[config.mk]
export PLATFORM = ihp-sg13g2
export DESIGN_NAME = sdpram_stream_reader
export DESIGN_NICKNAME = d
export VERILOG_FILES = /design/src/rtl/sdpram_stream_reader.sv
export SDC_FILE = /design/constraint.sdc
export NUM_CORES = 1
export LEC_CHECK = 0
export BUFFER_PORTS_ARGS = -buffer_cell sg13g2_buf_2
export CORE_MARGIN = 24
export CORE_UTILIZATION = 37
export DETAILED_ROUTE_END_ITERATION = 12
export REMOVE_ABC_BUFFERS = 1
export SKIP_LAST_GASP = 1
export SLEW_MARGIN = 20
export SYNTH_ARGS = -nofsm -noshare
export SYNTH_HDL_FRONTEND = slang
export SYNTH_SLANG_ARGS = --single-unit
export TNS_END_PERCENT = 100
[constraint.sdc]
create_clock -name CLK_I -period 1.5 [get_ports CLK_I]
set_input_delay 0.15 -clock CLK_I [delete_from_list [all_inputs] [get_ports CLK_I]]
set_output_delay 0.15 -clock CLK_I [all_outputs]
set_load 0.02 [all_outputs]
[src/rtl/sdpram_stream_reader.sv]
// sdpram_stream_reader
// Read-side master for the single-clock simple dual-port RAM. Issues
// sequential reads from a base address for a given word count and presents
// the returned words as a valid/ready stream. A credit-controlled skid
// buffer of LAT+1 entries hides the RAM read latency (LAT = 1, or 2 when
// OUTPUT_REG = "TRUE") so one word per cycle is sustained under READY_I=1.
//
// Optional feature: define SDPRAM_STREAM_READER_ABORT_EN to add ABORT_I,
// which cancels a running transfer, flushes buffered and in-flight data and
// returns to idle without a DONE_O pulse.

module sdpram_stream_reader #(
   parameter int    DATA_WIDTH = 8,
   parameter int    ADDR_WIDTH = 9,
   parameter string OUTPUT_REG = "FALSE"
) (
   input  logic                  CLK_I,
   input  logic                  RST_I,
   input  logic                  START_I,
   input  logic [ADDR_WIDTH-1:0] BASE_ADDR_I,
   input  logic [ADDR_WIDTH:0]   LENGTH_I,
   output logic                  BUSY_O,
   output logic                  DONE_O,
   output logic [ADDR_WIDTH-1:0] RADDR_O,
   output logic                  RENABLE_O,
   input  logic [DATA_WIDTH-1:0] RDATA_I,
   output logic [DATA_WIDTH-1:0] DATA_O,
   output logic                  VALID_O,
   input  logic                  READY_I,
   output logic                  LAST_O
`ifdef SDPRAM_STREAM_READER_ABORT_EN
   ,
   input  logic                  ABORT_I
`endif
);

   // Read latency of the RAM and the buffer depth needed to cover it.
   localparam int LAT   = (OUTPUT_REG == "TRUE") ? 2 : 1;
   localparam int DEPTH = LAT + 1;
   // Storage is sized to the pointer range; only DEPTH entries are used.
   localparam int PW    = 2;
   localparam int BUF_N = 4;
   // Occupancy counters hold 0..DEPTH (at most 3).
   localparam int CW    = 3;

   localparam logic [ADDR_WIDTH-1:0] ONE_ADDR = {{(ADDR_WIDTH-1){1'b0}}, 1'b1};
   localparam logic [ADDR_WIDTH:0]   ONE_LEN  = {{ADDR_WIDTH{1'b0}}, 1'b1};

   typedef enum logic [1:0] {
      ST_IDLE = 2'd0,
      ST_RUN  = 2'd1,
      ST_FIN  = 2'd2
   } state_t;

   state_t                  state_q, state_d;
   logic [ADDR_WIDTH-1:0]   addr_q, addr_d;
   logic [ADDR_WIDTH:0]     len_q, len_d;
   logic [ADDR_WIDTH:0]     issued_q, issued_d;
   logic [ADDR_WIDTH:0]     accepted_q, accepted_d;
   logic [LAT-1:0]          vpipe_q, vpipe_d;
   logic [DATA_WIDTH-1:0]   buf_q [BUF_N];
   logic [DATA_WIDTH-1:0]   buf_d [BUF_N];
   logic [PW-1:0]           wptr_q, wptr_d;
   logic [PW-1:0]           rptr_q, rptr_d;
   logic [CW-1:0]           count_q, count_d;
   logic                    busy_q, busy_d;
   logic                    done_q, done_d;

   logic                    abort_s;
   logic                    ren_s;
   logic                    flush_s;
   logic                    valid_s;
   logic                    last_s;
   logic                    pop_s;
   logic                    push_s;
   logic [CW-1:0]           inflight_s;
   logic [CW-1:0]           occ_s;
   logic [LAT-1:0]          vshift_s;

`ifdef SDPRAM_STREAM_READER_ABORT_EN
   assign abort_s = ABORT_I;
`else
   assign abort_s = 1'b0;
`endif

   // Circular pointer advance over the DEPTH used buffer entries.
   function automatic logic [PW-1:0] ptr_inc(input logic [PW-1:0] p);
      if (p == PW'(DEPTH - 1)) begin
         return {PW{1'b0}};
      end else begin
         return p + {{(PW-1){1'b0}}, 1'b1};
      end
   endfunction

   // Next-state, read issue with credit check, capture pipeline and FIFO update.
   always_comb begin
      state_d    = state_q;
      addr_d     = addr_q;
      len_d      = len_q;
      issued_d   = issued_q;
      accepted_d = accepted_q;
      ren_s      = 1'b0;
      flush_s    = 1'b0;

      inflight_s = {CW{1'b0}};
      for (int i = 0; i < LAT; i++) begin
         inflight_s = inflight_s + CW'(vpipe_q[i]);
      end

      valid_s = (count_q != {CW{1'b0}});
      last_s  = valid_s && ((accepted_q + ONE_LEN) == len_q);
      pop_s   = valid_s && READY_I;
      // Outstanding words after this edge if nothing new were issued.
      occ_s   = inflight_s + count_q - CW'(pop_s);

      case (state_q)
         ST_IDLE: begin
            if (START_I) begin
               addr_d     = BASE_ADDR_I;
               len_d      = LENGTH_I;
               issued_d   = {(ADDR_WIDTH+1){1'b0}};
               accepted_d = {(ADDR_WIDTH+1){1'b0}};
               if (LENGTH_I == {(ADDR_WIDTH+1){1'b0}}) begin
                  state_d = ST_FIN;
               end else begin
                  state_d = ST_RUN;
               end
            end else begin
               state_d = ST_IDLE;
            end
         end
         ST_RUN: begin
            if (abort_s) begin
               flush_s = 1'b1;
               state_d = ST_IDLE;
            end else begin
               ren_s      = (issued_q < len_q) && (occ_s < CW'(DEPTH));
               addr_d     = ren_s ? (addr_q + ONE_ADDR) : addr_q;
               issued_d   = ren_s ? (issued_q + ONE_LEN) : issued_q;
               accepted_d = pop_s ? (accepted_q + ONE_LEN) : accepted_q;
               if (pop_s && last_s) begin
                  state_d = ST_FIN;
               end else begin
                  state_d = ST_RUN;
               end
            end
         end
         ST_FIN: begin
            state_d = ST_IDLE;
         end
         default: begin
            state_d = ST_IDLE;
         end
      endcase

      // Valid-shift pipeline: bit LAT-1 marks data arriving on RDATA_I now.
      vshift_s    = vpipe_q;
      vshift_s[0] = ren_s;
      for (int i = 1; i < LAT; i++) begin
         vshift_s[i] = vpipe_q[i-1];
      end
      vpipe_d = flush_s ? {LAT{1'b0}} : vshift_s;
      push_s  = vpipe_q[LAT-1] && !flush_s;

      buf_d = buf_q;
      if (push_s) begin
         buf_d[wptr_q] = RDATA_I;
      end else begin
         buf_d[wptr_q] = buf_q[wptr_q];
      end

      if (flush_s) begin
         wptr_d  = {PW{1'b0}};
         rptr_d  = {PW{1'b0}};
         count_d = {CW{1'b0}};
      end else begin
         wptr_d  = push_s ? ptr_inc(wptr_q) : wptr_q;
         rptr_d  = pop_s ? ptr_inc(rptr_q) : rptr_q;
         count_d = count_q + CW'(push_s) - CW'(pop_s);
      end

      busy_d = (state_d == ST_RUN);
      done_d = (state_d == ST_FIN);
   end

   // State, counters, capture pipeline and buffer registers with synchronous reset.
   always_ff @(posedge CLK_I) begin
      if (RST_I) begin
         state_q    <= ST_IDLE;
         addr_q     <= {ADDR_WIDTH{1'b0}};
         len_q      <= {(ADDR_WIDTH+1){1'b0}};
         issued_q   <= {(ADDR_WIDTH+1){1'b0}};
         accepted_q <= {(ADDR_WIDTH+1){1'b0}};
         vpipe_q    <= {LAT{1'b0}};
         for (int i = 0; i < BUF_N; i++) begin
            buf_q[i] <= {DATA_WIDTH{1'b0}};
         end
         wptr_q     <= {PW{1'b0}};
         rptr_q     <= {PW{1'b0}};
         count_q    <= {CW{1'b0}};
         busy_q     <= 1'b0;
         done_q     <= 1'b0;
      end else begin
         state_q    <= state_d;
         addr_q     <= addr_d;
         len_q      <= len_d;
         issued_q   <= issued_d;
         accepted_q <= accepted_d;
         vpipe_q    <= vpipe_d;
         buf_q      <= buf_d;
         wptr_q     <= wptr_d;
         rptr_q     <= rptr_d;
         count_q    <= count_d;
         busy_q     <= busy_d;
         done_q     <= done_d;
      end
   end

   assign BUSY_O    = busy_q;
   assign DONE_O    = done_q;
   assign RADDR_O   = addr_q;
   assign RENABLE_O = ren_s;
   assign DATA_O    = buf_q[rptr_q];
   assign VALID_O   = valid_s;
   assign LAST_O    = last_s;

endmodule
==> flow_metrics.env, run 1 <==
export IMPL_clock_sinks=81
export IMPL_overflow=0
export IMPL_cp_end_kind="primary output"
export IMPL_synthDistinctLibCells=40
export IMPL_status="complete, but fails checks"
export IMPL_antenna_found_initial=0
export IMPL_globalplace_congestion=0.536
export IMPL_clk_latency_ps=300
export IMPL_vias_per_cell=5.85
export IMPL_cts_made_buffers=17
export IMPL_tap_cells=0
export IMPL_slew_headroom_pct=81.9
export IMPL_cp_max_fo=4
export IMPL_power_density_nw_per_um2=533
export IMPL_netlist_instances=602
export IMPL_synth_area_leader_cell="dfrbpq_1"
export IMPL_holdWs_ps=29.0
export IMPL_die_h_um=207
export IMPL_tightestPinTransition_ps=453
export IMPL_grt_pass1_vias=4772
export IMPL_cts_root_buf="buf_8"
export IMPL_fin_setup_tns_ps=-315
export IMPL_cts_buffer_depth=2
export IMPL_grt_use_metal3_pct=9.27
export IMPL_design_die_area_um2=42700
export IMPL_grt_busiest_layer="Metal2"
export IMPL_synth_area_um2=9320
export IMPL_rows=41
export IMPL_antenna_cells=0
export IMPL_setup_ws_ps=-192
export IMPL_violations="max-fanout violations, negative setup slack"
export IMPL_drtIter0Drc=241
export IMPL_avgSynthCellArea_um2=15.5
export IMPL_grt_usage_pct=6.34
export IMPL_hold_buffers=0
export IMPL_core_region_area_um2=24500
export IMPL_groute_layer_metal4_usage_pct=0.125
export IMPL_drive_gt1_share_pct=13.6
export IMPL_layout_common_cells="nor2_1, buf_1, tiehi"
export IMPL_yosys_top_cells_area="dfrbpq_1, nor2_1, mux4_1"
export IMPL_syn_to_final_growth_pct=24.1
export IMPL_routed_wl_um=19800
export IMPL_fill_cells=1478
export IMPL_synth_top_area_share_pct=42.6
export IMPL_path_clk_slew_ps=30
export IMPL_dp_hpwl_um=14700
export IMPL_first_pass_iters=4
export IMPL_nNetsFinal=837
export IMPL_ant_nets=0
export IMPL_tritoncts="built"
export IMPL_grt_pass1_wl_um=30900
export IMPL_max_vdd_ir_drop_mv=14.1
export IMPL_start_util_pct=38.0
export IMPL_final_min_clock_period_ps=1690
export IMPL_grt_max_degree=17
export IMPL_seq_area_frac_synth_pct=42.6
export IMPL_htree_levels=4
export IMPL_ys_warnings_count=1
export IMPL_finalCritPeriodShare_pct=113
export IMPL_grt_setup_unrepaired="yes"
export IMPL_place_ws_ps=46.9
export IMPL_io_pins=53
export IMPL_crit_type="flop to primary output"
export IMPL_wl_per_cell_um=24.2
export IMPL_portBuffers=52
export IMPL_ys_ff_latch=81
export IMPL_hold_viol_final=0
export IMPL_setup_viol=2
export IMPL_drv_fanout=1
export IMPL_seq_area_um2=3980
export IMPL_skew_ps=5.02
export IMPL_hold_class="input pin to flop"
export IMPL_maxCapViolCount=0
export IMPL_drv_slew=0
export IMPL_die_w_um=207
export IMPL_critPathArrivalTime_ps=1540
export IMPL_multiInputGateArea_um2=4730
export IMPL_leakagePower_nw=866
export IMPL_required_ps=1350
export IMPL_drc_errors=0
export IMPL_grt_util_metal2_pct=16.8
export IMPL_clock_fmax_ghz=0.591
export IMPL_num_vias=4792
export IMPL_start_kind="flop"
-- Yosys cell counts (all sizes together) --
cell / n
a21o: 15
and2: 10
xor2: 3
nor3: 50
a221oi: 10
nand3: 25
or4: 1
and4: 4
a22oi: 7
o21ai: 31
and3: 16
nor2: 94
mux4: 16
nor4: 6
or3: 1
mux2: 10
nor2b: 9
nand4: 12
or2: 3
xnor2: 8
a21oi: 34
dfrbpq: 81
nand3b: 5
nand2b: 18
tiehi: 1
inv: 20
buf: 53
nand2: 59
-- layer usage --
layer,part of all wire (%),wire length (µm)
Metal5,0,0
Metal4,3.8,750
Metal3,41,8090
Metal2,55,11000
-- path summary, 6_finish.rpt --
kind / slack [ps] / cells after the start / from / end
min reg2reg: 270 / 2 / rptr_q[1] / rptr_q[1]
max reg2reg: -120 / 15 / accepted_q[0] / accepted_q[9]
max: -190 / 8 / accepted_q[0] / LAST_O
min: 30 / 3 / LENGTH_I[9] / len_q[9]
-- critical path, cell delays in order, from the launching register on --
cell and delay [ps]:
dfrbpq_2 200, nand3_1 150, nor4_2 200, buf_1 120, mux2_1 170, nor3_2 90, and2_1 120, and2_1 110
buf_8 80
-- cells by family (layout without fill, tap and decap cells) --
kind of cell | Yosys count | after routing | share of synthesized area [%]
and+or+nand+nor | 313 | 313 | 29.5
AOI/OAI and AO/OA | 97 | 97 | 10.7
DFF | 81 | 81 | 42.6
buffers and inverters | 73 | 210 | 6.89
muxes | 26 | 26 | 8.48
xor gates and xnor gates | 11 | 11 | 1.71
other | 1 | 81 | 0.0778
-- power breakdown --
part | internal (W) | switching, W
Sequential | 0.00305 | 0.0000546
Clock | 0.00163 | 0.000756
Combinational | 0.000310 | 0.000370
-- final cells by class --
type	count	area share, %
Inverter	20	1.00
Multi-Input combinational cell	447	40.9
Sequential cell	81	34.4
Timing Repair Buffer	158	11.4
Clock buffer	17	6.48
Tie cell	81	5.08
Clock inverter	15	0.706
-- flip-flops by register name, indices dropped and copies added (netlist names), 2 cells and up --
register    flops
buf_q          32
rptr_q          2
accepted_q     10
len_q          10
issued_q       10
wptr_q          2
count_q         3
RADDR_O         9
-- per-stage QoR --
| stage | std cells | util (%) | power [W] | instance area, µm² |
|---|---|---|---|---|
| 6_report | 819 | 47.1 | 0.00617 | 11600 |
| 5_1_grt | 819 | 47.1 | 0.00639 | 11600 |
| 4_1_cts | 806 | 46.5 | 0.00620 | 11400 |
| 3_5_place_dp | 749 | 42.2 | 0.00378 | 10400 |
| 3_3_place_gp | 749 | 42.2 | 0.00376 | 10400 |
| 2_1_floorplan | 629 | - | 0.00353 | 9380 |
-- what timing repair did --
| item | 4_1_cts | 5_1_grt |
|---|---|---|
| endpoints found under the setup margin | 2 | 18 |
| setup buffers | 27 | 14 |
| pin swaps | 13 | 11 |
| gates resized for setup | 17 | 9 |
(Power assumes the default switching activity.)
==> run 2: changes to the inputs <==
--- a/config.mk
+++ b/config.mk
@@ -9,6 +9,7 @@
 export CORE_MARGIN = 24
 export CORE_UTILIZATION = 37
 export DETAILED_ROUTE_END_ITERATION = 12
+export PLACE_DENSITY = 0.55
 export REMOVE_ABC_BUFFERS = 1
 export SKIP_LAST_GASP = 1
 export SLEW_MARGIN = 20
==> flow_metrics.env, run 2 (synthesis results as in run 1) <==
export IMPL_cts_root_buf="buf_8"
export IMPL_hold_viol_final=0
export IMPL_place_ws_ps=62.3
export IMPL_first_pass_iters=4
export IMPL_ant_nets=0
export IMPL_leakagePower_nw=860
export IMPL_num_vias=4788
export IMPL_rows=41
export IMPL_tightestPinTransition_ps=338
export IMPL_routed_wl_um=19600
export IMPL_path_clk_slew_ps=30
export IMPL_status="complete, but fails checks"
export IMPL_drive_gt1_share_pct=14.8
export IMPL_htree_levels=4
export IMPL_io_pins=53
export IMPL_violations="max-fanout violations, negative setup slack"
export IMPL_max_vdd_ir_drop_mv=15.6
export IMPL_drtIter0Drc=166
export IMPL_regMostFlops="buf_q"
export IMPL_maxCapViolCount=0
export IMPL_die_h_um=207
export IMPL_fill_cells=1489
export IMPL_grt_setup_unrepaired="yes"
export IMPL_grt_usage_pct=6.32
export IMPL_die_w_um=207
export IMPL_drv_fanout=1
export IMPL_portBuffers=52
export IMPL_dp_cells=745
export IMPL_final_min_clock_period_ps=1600
export IMPL_largest_reg_flops=32
export IMPL_hold_class="input pin to flop"
export IMPL_tap_cells=0
export IMPL_start_util_pct=38.0
export IMPL_final_common_cell="buf_1"
export IMPL_layout_common_cells="buf_1, nor2_1, tiehi"
export IMPL_setup_viol=2
export IMPL_critPathArrivalTime_ps=1450
export IMPL_clock_fmax_ghz=0.625
export IMPL_antenna_cells=0
export IMPL_crit_type="flop to primary output"
export IMPL_clock_sinks=81
export IMPL_antenna_found_initial=0
export IMPL_cts_made_buffers=17
export IMPL_grt_max_degree=17
export IMPL_drc_errors=0
export IMPL_syn_to_final_growth_pct=24.6
export IMPL_grt_pass1_wl_um=31300
export IMPL_clk_latency_ps=300
export IMPL_start_kind="flop"
export IMPL_dp_hpwl_um=14700
export IMPL_core_region_area_um2=24500
export IMPL_skew_ps=3.40
export IMPL_finalCritPeriodShare_pct=107
export IMPL_cp_end_kind="primary output"
export IMPL_tritoncts="built"
export IMPL_vias_per_cell=5.84
export IMPL_slew_headroom_pct=86.5
export IMPL_final_cell_count_no_fill=820
export IMPL_setup_ws_ps=-99.1
export IMPL_required_ps=1350
export IMPL_design_die_area_um2=42700
export IMPL_drv_slew=0
export IMPL_cp_max_fo=4
export IMPL_overflow=0
export IMPL_cts_buffer_depth=2
export IMPL_nNetsFinal=838
export IMPL_wl_per_cell_um=23.9
export IMPL_power_density_nw_per_um2=532
export IMPL_grt_pass1_vias=4815
export IMPL_globalplace_congestion=0.533
[run 2: cell count changes in the layout (fill, tap and decap cells not counted), moves of 2 or more]
cell / delta
buf_1: +2
buf_2: -2
dfrbpq_1: -8
dfrbpq_2: +8
[run 2: stage by stage]
stage / total power (W) / TNS [ps] / util (%) / area (µm²) / hold WS, ps
2_1_floorplan: 0.00353 / -5690 / - / 9380 / 203
3_3_place_gp: 0.00378 / 0 / 42.2 / 10400 / 258
3_5_place_dp: 0.00379 / 0 / 42.2 / 10400 / 259
4_1_cts: 0.00623 / -186 / 46.9 / 11500 / 4.30
5_1_grt: 0.00642 / -447 / 47.3 / 11600 / 17.0
6_report: 0.00618 / -133 / 47.3 / 11600 / 32.6
[run 2: cell type report]
type                            count  area [µm²]  area share (%)
Clock inverter                     15        81.6           0.703
Clock buffer                       17         749            6.45
Tie cell                           81         588            5.06
Inverter                           20         116           0.999
Multi-Input combinational cell    447        4750            40.8
Sequential cell                    81        4000            34.4
Timing Repair Buffer              159        1340            11.5
[run 2: per-layer routing]
| metal | wire length [µm] | GRT usage [%] |
|---|---|---|
| Metal3 | 8050 | 9.38 |
| Metal4 | 403 | 0.114 |
| Metal2 | 11200 | 16.6 |
| Metal5 | 0 | 0 |
[run 2: timing repair]
item	in CTS	in global routing
pin swaps	14	11
endpoints found under the hold margin	0	1
setup buffers	34	17
hold buffers	0	1
resized for setup	23	10
setup endpoints to repair	2	15
[run 2: report_power, final]
part / internal [W] / switching, W
Combinational: 0.000320 / 0.000368
Clock: 0.00163 / 0.000752
Sequential: 0.00305 / 0.0000621
[run 2: path summary, 6_finish.rpt]
check	start	end	slack, ps	cells past startpoint
max reg2reg	accepted_q[2]	accepted_q[9]	-30	14
max	accepted_q[2]	LAST_O	-100	7
min reg2reg	rptr_q[1]	rptr_q[1]	270	2
min	LENGTH_I[5]	len_q[5]	30	3
[run 2: worst max-delay path, stage by stage (launching register included)]
cell	delay [ps]
dfrbpq_2	200
nand3_1	140
nor4_2	200
mux2_1	210
nor3_2	90
and2_2	140
and2_1	100
buf_8	80
